**config.mk**
```make
export PLATFORM = asap7
export DESIGN_NAME = lod_operand_stage
export DESIGN_NICKNAME = d
export VERILOG_FILES = /design/src/rtl/lod_operand_stage.sv
export SDC_FILE = /design/constraint.sdc
export NUM_CORES = 1
export LEC_CHECK = 0
export ABC_AREA = 1
export BUFFER_PORTS_ARGS = -buffer_cell BUFx2_ASAP7_75t_R
export CORE_MARGIN = 1
export CORE_UTILIZATION = 45
export CORNER = TC
export CTS_CLUSTER_SIZE = 20
export DETAILED_ROUTE_END_ITERATION = 16
export PLACE_DENSITY = 0.68
export SLEW_MARGIN = 20
export SYNTH_ARGS = -nofsm -noshare
export SYNTH_HDL_FRONTEND = slang
export SYNTH_SLANG_ARGS = --single-unit
```
**constraint.sdc**
```tcl
# times in ps, capacitances in fF
create_clock -name clk -period 470 [get_ports clk]
set_input_delay 117.5 -clock clk [delete_from_list [all_inputs] [get_ports clk]]
set_output_delay 117.5 -clock clk [all_outputs]
set_load 1 [all_outputs]
```
**src/rtl/lod_operand_stage.sv**
```systemverilog
// ---------------------------------------------------------------------------
// lod_operand_stage
//
// Operand-preparation stage feeding the 16-bit carry-select subtractor of the
// ImprLM datapath. For each of two operands (A, B) it finds the leading-one
// index k and the one-hot power p = 2^k. It then hands the operand value together
// with p to the subtractor, which forms the residue a - p.
//
// Pipeline: two register stages (S1 = raw operands, S2 = LOD results).
// Latency is 2 cycles and throughput is 1 transaction per cycle. Flow control is
// a valid/ready handshake with full backpressure.
//
// Ports:
//   clk        rising-edge clock
//   rst_n      asynchronous active-low reset
//   in_valid   input transaction valid
//   in_ready   stage can accept an input this cycle
//   in_a/in_b  operands A and B
//   out_valid  output transaction valid
//   out_ready  downstream accepts the output
//   out_a      registered copy of A (minuend)
//   out_pa     2^kA one-hot (subtrahend), 0 when A == 0
//   out_ka     leading-one index of A (0 when A == 0)
//   out_za     A == 0
//   out_b, out_pb, out_kb, out_zb   same set for operand B
// ---------------------------------------------------------------------------
module lod_operand_stage #(
    parameter int WIDTH = 16,
    parameter int KW    = 4
) (
    input  logic             clk,
    input  logic             rst_n,
    input  logic             in_valid,
    output logic             in_ready,
    input  logic [WIDTH-1:0] in_a,
    input  logic [WIDTH-1:0] in_b,
    output logic             out_valid,
    input  logic             out_ready,
    output logic [WIDTH-1:0] out_a,
    output logic [WIDTH-1:0] out_pa,
    output logic [KW-1:0]    out_ka,
    output logic             out_za,
    output logic [WIDTH-1:0] out_b,
    output logic [WIDTH-1:0] out_pb,
    output logic [KW-1:0]    out_kb,
    output logic             out_zb
);

    // Index of the highest set bit. The scan runs upward, so the last hit wins.
    // A zero operand falls through to index 0.
    function automatic logic [KW-1:0] lod_index(input logic [WIDTH-1:0] v);
        logic [KW-1:0] k;
        k = '0;
        for (int i = 0; i < WIDTH; i++) begin
            if (v[i]) begin
                k = KW'(i);
            end
        end
        return k;
    endfunction

    localparam logic [WIDTH-1:0] ONE = WIDTH'(1);

    logic             s1_valid;
    logic [WIDTH-1:0] s1_a;
    logic [WIDTH-1:0] s1_b;

    logic             s2_valid;
    logic [WIDTH-1:0] s2_a;
    logic [WIDTH-1:0] s2_pa;
    logic [KW-1:0]    s2_ka;
    logic             s2_za;
    logic [WIDTH-1:0] s2_b;
    logic [WIDTH-1:0] s2_pb;
    logic [KW-1:0]    s2_kb;
    logic             s2_zb;

    logic             s1_en;
    logic             s2_en;
    logic             in_hs;

    logic [KW-1:0]    lod_ka;
    logic [KW-1:0]    lod_kb;
    logic             lod_za;
    logic             lod_zb;
    logic [WIDTH-1:0] lod_pa;
    logic [WIDTH-1:0] lod_pb;

    // A stage advances when it is empty or when the stage after it is moving.
    // As a result, in_ready drops only when both stages hold data and the
    // output is stalled.
    always_comb begin
        s2_en    = !s2_valid || out_ready;
        s1_en    = !s1_valid || s2_en;
        in_ready = s1_en;
        in_hs    = in_valid && s1_en;
    end

    // Leading-one detection on the S1 operands. A zero operand is forced to
    // p = 0. The subtractor then sees a - p = 0 and never a negative residue.
    always_comb begin
        lod_ka = lod_index(s1_a);
        lod_kb = lod_index(s1_b);
        lod_za = (s1_a == '0);
        lod_zb = (s1_b == '0);
        lod_pa = lod_za ? '0 : (ONE << lod_ka);
        lod_pb = lod_zb ? '0 : (ONE << lod_kb);
    end

    // Stage 1 holds the raw operands. Data loads only on a real handshake.
    // When S1 advances without a new input it becomes a bubble.
    always_ff @(posedge clk or negedge rst_n) begin
        if (!rst_n) begin
            s1_valid <= 1'b0;
            s1_a     <= '0;
            s1_b     <= '0;
        end else if (s1_en) begin
            s1_valid <= in_hs;
            if (in_hs) begin
                s1_a <= in_a;
                s1_b <= in_b;
            end
        end
    end

    // Stage 2 holds the LOD results and drives the outputs directly. It keeps
    // its contents whenever the downstream stalls a valid result.
    always_ff @(posedge clk or negedge rst_n) begin
        if (!rst_n) begin
            s2_valid <= 1'b0;
            s2_a     <= '0;
            s2_pa    <= '0;
            s2_ka    <= '0;
            s2_za    <= 1'b0;
            s2_b     <= '0;
            s2_pb    <= '0;
            s2_kb    <= '0;
            s2_zb    <= 1'b0;
        end else if (s2_en) begin
            s2_valid <= s1_valid;
            if (s1_valid) begin
                s2_a  <= s1_a;
                s2_pa <= lod_pa;
                s2_ka <= lod_ka;
                s2_za <= lod_za;
                s2_b  <= s1_b;
                s2_pb <= lod_pb;
                s2_kb <= lod_kb;
                s2_zb <= lod_zb;
            end
        end
    end

    assign out_valid = s2_valid;
    assign out_a     = s2_a;
    assign out_pa    = s2_pa;
    assign out_ka    = s2_ka;
    assign out_za    = s2_za;
    assign out_b     = s2_b;
    assign out_pb    = s2_pb;
    assign out_kb    = s2_kb;
    assign out_zb    = s2_zb;

endmodule
```
=== After elaboration in Yosys (flattened, before gate mapping) ===
Cells that the tools add are included.

* Shift-type cells: 2
* Reduce and logical (&&, ||, !) cells: 9
* Multiplexer cells: 32

{| class="wikitable"
|+ Operators by type and width
! kind !! number
|-
| $mux W4 || 28
|-
| $logic_not A16 Y1 || 2
|-
| $mux W16 || 2
|-
| $shl A1 B4 Y16 const A || 2
|-
| $reduce_and A2 Y1 || 2
|-
| $logic_not A1 Y1 || 2
|-
| $logic_or A1 B1 Y1 || 2
|-
| $mux W1 || 2
|-
| $logic_and A1 B1 Y1 || 1
|}

* Bits in registers: 108
* Logic and storage cells: 55

=== Longest topological paths before layout ===
Gate-level depths: netlist of run 1.

* Word-level depth: 17
* Depth in mapped cells: 10

=== Worst setup path after synthesis of run 1 ===
No wires, ideal clock.

* Path type: input -> output
* Start: in out_ready
* End: out in_ready
* Stages on the path: 3
* Path slack: 155.6 ps
* Required time: 352.5 ps
* Arrival time: 196.9 ps
* Path buffers: 1
* Cell sequence: NOR2x1 -> NAND2x1 -> BUFx2

* Cells in the longest elaborated chain, start to end: 2

{| class="wikitable"
|+ Ends and longest elaborated chain
! item !! line !! source
|-
| start, declared || 38 || <nowiki>input logic out_ready,</nowiki>
|-
| $logic_or A1 B1 Y1 || 93 || <nowiki>s2_en = !s2_valid || out_ready;</nowiki>
|-
| $logic_or A1 B1 Y1 || 94 || <nowiki>s1_en = !s1_valid || s2_en;</nowiki>
|-
| end, declared || 34 || <nowiki>output logic in_ready,</nowiki>
|}

No other way between the ends.

=== Worst setup path after layout of run 1 ===
* Start: reg s2_valid, in the netlist out_valid
* End: reg s2_pb[4], in the netlist out_pb[4]

* Cells in the longest elaborated chain, start to end: 3

{| class="wikitable"
|+ Ends and longest elaborated chain
! item !! line !! source
|-
| start, declared || 68 || <nowiki>logic s2_valid;</nowiki>
|-
| start signal, assigned || 140 || <nowiki>s2_valid <= s1_valid;</nowiki>
|-
| $logic_not A1 Y1 || 93 ||
|-
| $logic_or A1 B1 Y1 || 93 ||
|-
| $reduce_and A2 Y1 (no source line) || -- ||
|-
| end signal, assigned || 147 || <nowiki>s2_pb <= lod_pb;</nowiki>
|-
| end, declared || 74 || <nowiki>logic [WIDTH-1:0] s2_pb;</nowiki>
|}

No other way between the ends.
A chain may end at the register's enable or synchronous reset.

==> results.ini, run 1 <==
[clock_tree]
clk_latency_ps = 68
ctsRootBufferMaster = BUFx4
cts_buffer_depth = 2
clkTransAtPathRegs_ps = 31
ctsHtreeMaxLevel = 3
cts_setup_buffers = 0
cts_tree = done
cts_hold_buf = 0
cts_made_buffers = 9
cts_resized = 0
cts_sinks = 106

[final_layout]
drive_above_1_share_pct = 20.1
fillers = 930
area_growth_pct = 21.9
diodes = 0
finish.utilization_pct = 55.8
nets = 773
fin_cells = 836
final_area_um2 = 90.6

[timing]
hold_viol = 0
worst_pin_slew_ps = 317
drv_slew = 0
fin_tns_setup_ps = 0
finalCritPeriodShare_pct = 84.7
post-route-min-period_ps = 398
hold_ws_ps = 57.3
rsz0062_at_grt = false
slew_headroom_pct = 1.01
fmax_mhz = 2510
setup_viol = 0
skew_ps = 5.60

[grt]
globalRoute.totalOverflow = 0
grt_max_degree = 94
grt_pass1_vias = 4845
track_usage_pct = 8.12
grt_pass1_wl_mm = 2.35

[power_and_ir_drop]
power.density_mw_per_mm2 = 6890
vdd_drop_max_uv = 1740
p_leak_nw = 55.8

[outcome]
status = completed

[critical_path]
timing.rr.end = out_pb[4]
worst-path-buf-inv = 1
reg2reg_depth = 7
cp_cell_sequence = NOR2x1 -> NOR2x1 -> BUFx6f -> AND2x2 -> AND2x2 -> NAND2x1 -> OAI22x1
slowest_delay_ps = 76
crit_required_ps = 528
arrival_ps = 456
reg2reg_slack_ps = 72
cp-end-kind = flip-flop
crit_fanout = 93
reg2reg_from = out_valid
critical_path.startpoint = out_valid
critPathKind = reg -> reg
start_kind = flip-flop
cp_top_family = simple AND/OR/NAND/NOR gates
slowest_stage = DFFASRHQNx1

[detailed_routing]
drt_iter0_drc = 157
num_vias = 5166
dr.pass1.iters = 2
wl_per_cell_um = 1.75
wirelength_mm = 1.46
viasPerCell = 6.18
drcViolationCount = 0
drtAntennaViolNets = 0

[worst_hold_path]
min_path_cells = 1
min_to = out_pa[12]
worstHoldStart = out_pa[12]
min_path_type = reg -> reg

[placement]
place_congestion = 0.553
dpl_cell_area_um2 = 88.7
io_buffers = 111
dp_cells = 820
hpwl_mm = 1.09

[job]
cap_viol_max_count = 0

[synth]
synthCells = 527
synth-seq-cells = 106
syn_area_um2 = 74.3
ys_types = 21
synth.avg_cell_area_um2 = 0.141
ys_seq_area_share_pct = 54.1
synth-warning-count = 1

[die]
die_area_um2 = 221
io_pins = 112
die_h_um = 14.9
core.rowCount = 47
fp.dieW_um = 14.9
coreArea_um2 = 162
initial_utilization_pct = 45.8

-- cell usage in the layout (no fill, tap or decap), types with 2 or more instances in the layout --
master,synthesis,final
NAND2x1,36,36
NOR2x1,43,43
OAI22x1,15,15
AOI21x1,15,15
BUFx2,23,110
NAND3x1,5,5
OA21x2,4,4
BUFx3,0,5
INVx5,0,3
OA211x2,3,3
DFFASRHQNx1,106,106
INVx1,119,119
INVx4,1,2
AO22x1,2,2
BUFx4,0,9
AO21x1,71,71
BUFx8,0,2
OAI21x1,31,31
BUFx6f,0,2
AND3x1,34,34
AND2x2,8,8
TIEHIx1,1,106
OR3x1,7,7
-- worst max-delay path by stage --
stage,slack (ps),cells past startpoint,to
global placement,86,8,out_pa[2]
CTS,139,3,in_ready
detailed placement,79,8,out_pa[0]
floorplan,156,3,in_ready
finish,72,7,out_pb[4]
global route,107,7,out_pa[5]
-- flip-flops by register name (all words and copies together) (netlist names) --
name       flops
out_zb         1
s1_a          16
out_valid      1
s1_valid       1
out_a         16
s1_b          16
out_pb        15
out_pa        15
out_za         1
out_ka         4
out_b         16
out_kb         4
-- metal layers --
metal,global-route usage (%),vias to the layer above,wire (µm)
M1,-,1969,-
M2,19.4,2843,588
M3,15.0,283,686
M4,2.29,71,122
M5,3.47,0,67
M6,0,0,0
M7,0,-,0
-- synth_stat cells, drive strengths merged --
| cell | count | area, µm² |
|---|---|---|
| NOR2 | 43 | 3.76 |
| BUF | 23 | 1.68 |
| INV | 120 | 5.29 |
| AO32 | 1 | 0.117 |
| AO21 | 71 | 6.21 |
| TIEHI | 1 | 0.0437 |
| OAI21 | 31 | 3.62 |
| AND3 | 34 | 2.97 |
| AND2 | 8 | 0.700 |
| AOI21 | 15 | 1.75 |
| OAI22 | 15 | 2.19 |
| AO22 | 2 | 0.262 |
| NAND3 | 5 | 0.802 |
| NAND2 | 36 | 3.15 |
| OR3 | 7 | 0.612 |
| AND4 | 1 | 0.102 |
| OA211 | 3 | 0.350 |
| OA21 | 4 | 0.408 |
| DFFASRHQN | 106 | 40.2 |
| OR5 | 1 | 0.117 |
-- where the power goes --
| part | internal [mW] | switching (mW) | total (mW) |
|---|---|---|---|
| clock network | 0.0630 | 0.0908 | 0.154 |
| registers | 0.247 | 0.0314 | 0.278 |
| logic | 0.0829 | 0.109 | 0.192 |
-- metrics by stage --
stage	power, mW	worst slack, ps
6_report	0.624	71.9
5_1_grt	0.647	107
4_1_cts	0.627	139
3_5_place_dp	0.477	79.2
3_3_place_gp	0.475	85.9
2_1_floorplan	0.421	156
-- cells by family after synthesis --
family / after synthesis / synth area share (%)
buf+inv: 143 / 9.38
compound gates: 142 / 20.1
simple gates: 135 / 16.4
flops: 106 / 54.1
other cells: 1 / 0.0589
-- cell type report --
class,instances,area (µm²),area share (%)
Tap cell,94,2.74,3.03
Timing Repair Buffer,117,8.75,9.66
Clock buffer,12,1.47,1.63
Multi-Input combinational cell,277,27.1,29.9
Sequential cell,106,40.2,44.4
Inverter,120,5.29,5.84
Clock inverter,4,0.394,0.435
Tie cell,106,4.64,5.12
-- worst register-to-register path: stages (launching register included) --
cell and delay (ps):
DFFASRHQNx1 76, NOR2x1 27, NOR2x1 20, BUFx6f 36
AND2x2 156, AND2x2 25, NAND2x1 29, OAI22x1 21
No activity file was read; power rests on OpenSTA's default activity.
==> run 2: changes to the inputs <==
--- a/config.mk
+++ b/config.mk
@@ -12,7 +12,7 @@
 export CORNER = TC
 export CTS_CLUSTER_SIZE = 20
 export DETAILED_ROUTE_END_ITERATION = 16
-export PLACE_DENSITY = 0.68
+export PLACE_DENSITY = 0.71
 export SLEW_MARGIN = 20
 export SYNTH_ARGS = -nofsm -noshare
 export SYNTH_HDL_FRONTEND = slang
==> constraint.sdc (replaced) <==
# times in ps, capacitances in fF
create_clock -name clk -period 340 [get_ports clk]
set_input_delay 85 -clock clk [delete_from_list [all_inputs] [get_ports clk]]
set_output_delay 85 -clock clk [all_outputs]
set_load 1 [all_outputs]
==> results.ini, run 2 (synthesized netlist as in run 1, its figures left out) <==
[clock_tree]
cts_setup_buffers = 0
ctsHtreeMaxLevel = 3
cts_buffer_depth = 2
cts_tree = done
cts_made_buffers = 9
cts_hold_buf = 0
cts_sinks = 106
ctsRootBufferMaster = BUFx4
clk_latency_ps = 67
clkTransAtPathRegs_ps = 30

[detailed_routing]
wirelength_mm = 1.47
drtAntennaViolNets = 0
drcViolationCount = 0
drt_iter0_drc = 125
dr.pass1.iters = 3
viasPerCell = 6.22
wl_per_cell_um = 1.75
num_vias = 5204

[grt]
grt_pass1_vias = 4889
globalRoute.totalOverflow = 0
grt_pass1_wl_mm = 2.38
grt_max_degree = 107
track_usage_pct = 8.20

[timing]
post-route-min-period_ps = 316
rsz0062_at_grt = false
skew_ps = 5.69
finalCritPeriodShare_pct = 93.0
setup_viol = 0
worst_pin_slew_ps = 227
fin_ws_ps = 23.9
drv_slew = 0
slew_headroom_pct = 29.0
fin_tns_setup_ps = 0
hold_viol = 0
fmax_mhz = 3160

[die]
die_h_um = 14.9
fp.dieW_um = 14.9
initial_utilization_pct = 45.8
core.rowCount = 47
coreArea_um2 = 162
io_pins = 112
die_area_um2 = 221

[critical_path]
arrival_ps = 231
crit_required_ps = 255
reg2reg_from = out_valid
reg2reg_depth = 6
crit_fanout = 7
cp-end-kind = primary output
start_kind = flip-flop
reg2reg_slack_ps = 45
critPathKind = reg -> out
timing.rr.end = out_pa[13]

[final_layout]
area_growth_pct = 21.9
diodes = 0
drive_above_1_share_pct = 20.3
finish.utilization_pct = 55.8
final_cell_mix = INVx1 (119), BUFx2 (111), DFFASRHQNx1 (106), TIEHIx1 (106), AO21x1 (71)
final_common_cell = INVx1
nets = 776
fin_cells = 837

[placement]
dp_cells = 823
place_congestion = 0.541
io_buffers = 111
pre_cts_ws_ps = 29.6
hpwl_mm = 1.12

[job]
cap_viol_max_count = 0

[worst_hold_path]
min_path_type = in -> reg
worstHoldStart = out_ready
min_to = out_valid
min_path_cells = 2

[outcome]
status = completed

[power_and_ir_drop]
power.density_mw_per_mm2 = 9280
vdd_drop_max_uv = 2490
p_leak_nw = 55.8

run 2: cell types whose count changed in the layout (fill, tap and decap cells not counted):
cell,before,now
INVx5,3,0
NAND2x1,36,35
BUFx10,1,0
NAND2x2,0,1
BUFx6f,2,3
BUFx3,5,7
INVx3,0,1
BUFx2,110,111
run 2: worst max-delay path: stages, from the launching register on:
cell and delay [ps]:
DFFASRHQNx1 74, NOR2x1 32, NAND2x2 29, BUFx2 28
run 2: worst max path at each step:
stage                   start  depth (start not counted)  slack, ps         end
floorplan             s1_b[4]                          7         76   out_pb[8]
global placement    out_ready                          7         35  out_pa[12]
detailed placement  out_ready                          7         30  out_pa[13]
CTS                 out_valid                          3         13    in_ready
global route        out_valid                          3         11    in_ready
finish              out_valid                          3         24    in_ready
run 2: metal layers:
metal  track usage (%)  vias up  wire length, µm
M1                   -     1973                -
M2                19.5     2840              561
M3                15.3      323              701
M4                2.08       68              135
M5                3.65        0               70
M6                   0        0                0
M7                   0        -                0
run 2: repair_timing:
item,4_1_cts,5_1_grt
setup endpoints to repair,0,1
gates resized for setup,0,1
hold endpoints to repair,0,0
run 2: power by group:
part           internal [mW]  total [mW]  leakage [nW]  switching [mW]
clock network         0.0732       0.188          1.80           0.115
logic                  0.115       0.268          36.7           0.153
registers              0.342       0.385          17.3          0.0434
run 2: final cells by class:
type / count / area [µm²]
clock buffer: 12 / 1.34
sequential: 106 / 40.2
tie: 106 / 4.64
fill: 887 / 71.8
timing repair buffer: 120 / 9.07
inverter: 120 / 5.29
tap: 94 / 2.74
clock inverter: 2 / 0.160
multi-input combinational: 277 / 27.2
run 2: stage by stage:
step                      power [mW]  hold slack, ps  area [µm²]
after CTS                      0.845            24.0        90.5
final                          0.840            26.0        90.6
after detailed placement       0.662            58.0        89.0
after floorplan                0.582            56.0        78.9
after global placement         0.658            58.4        89.0
after global routing           0.872            19.0        90.6
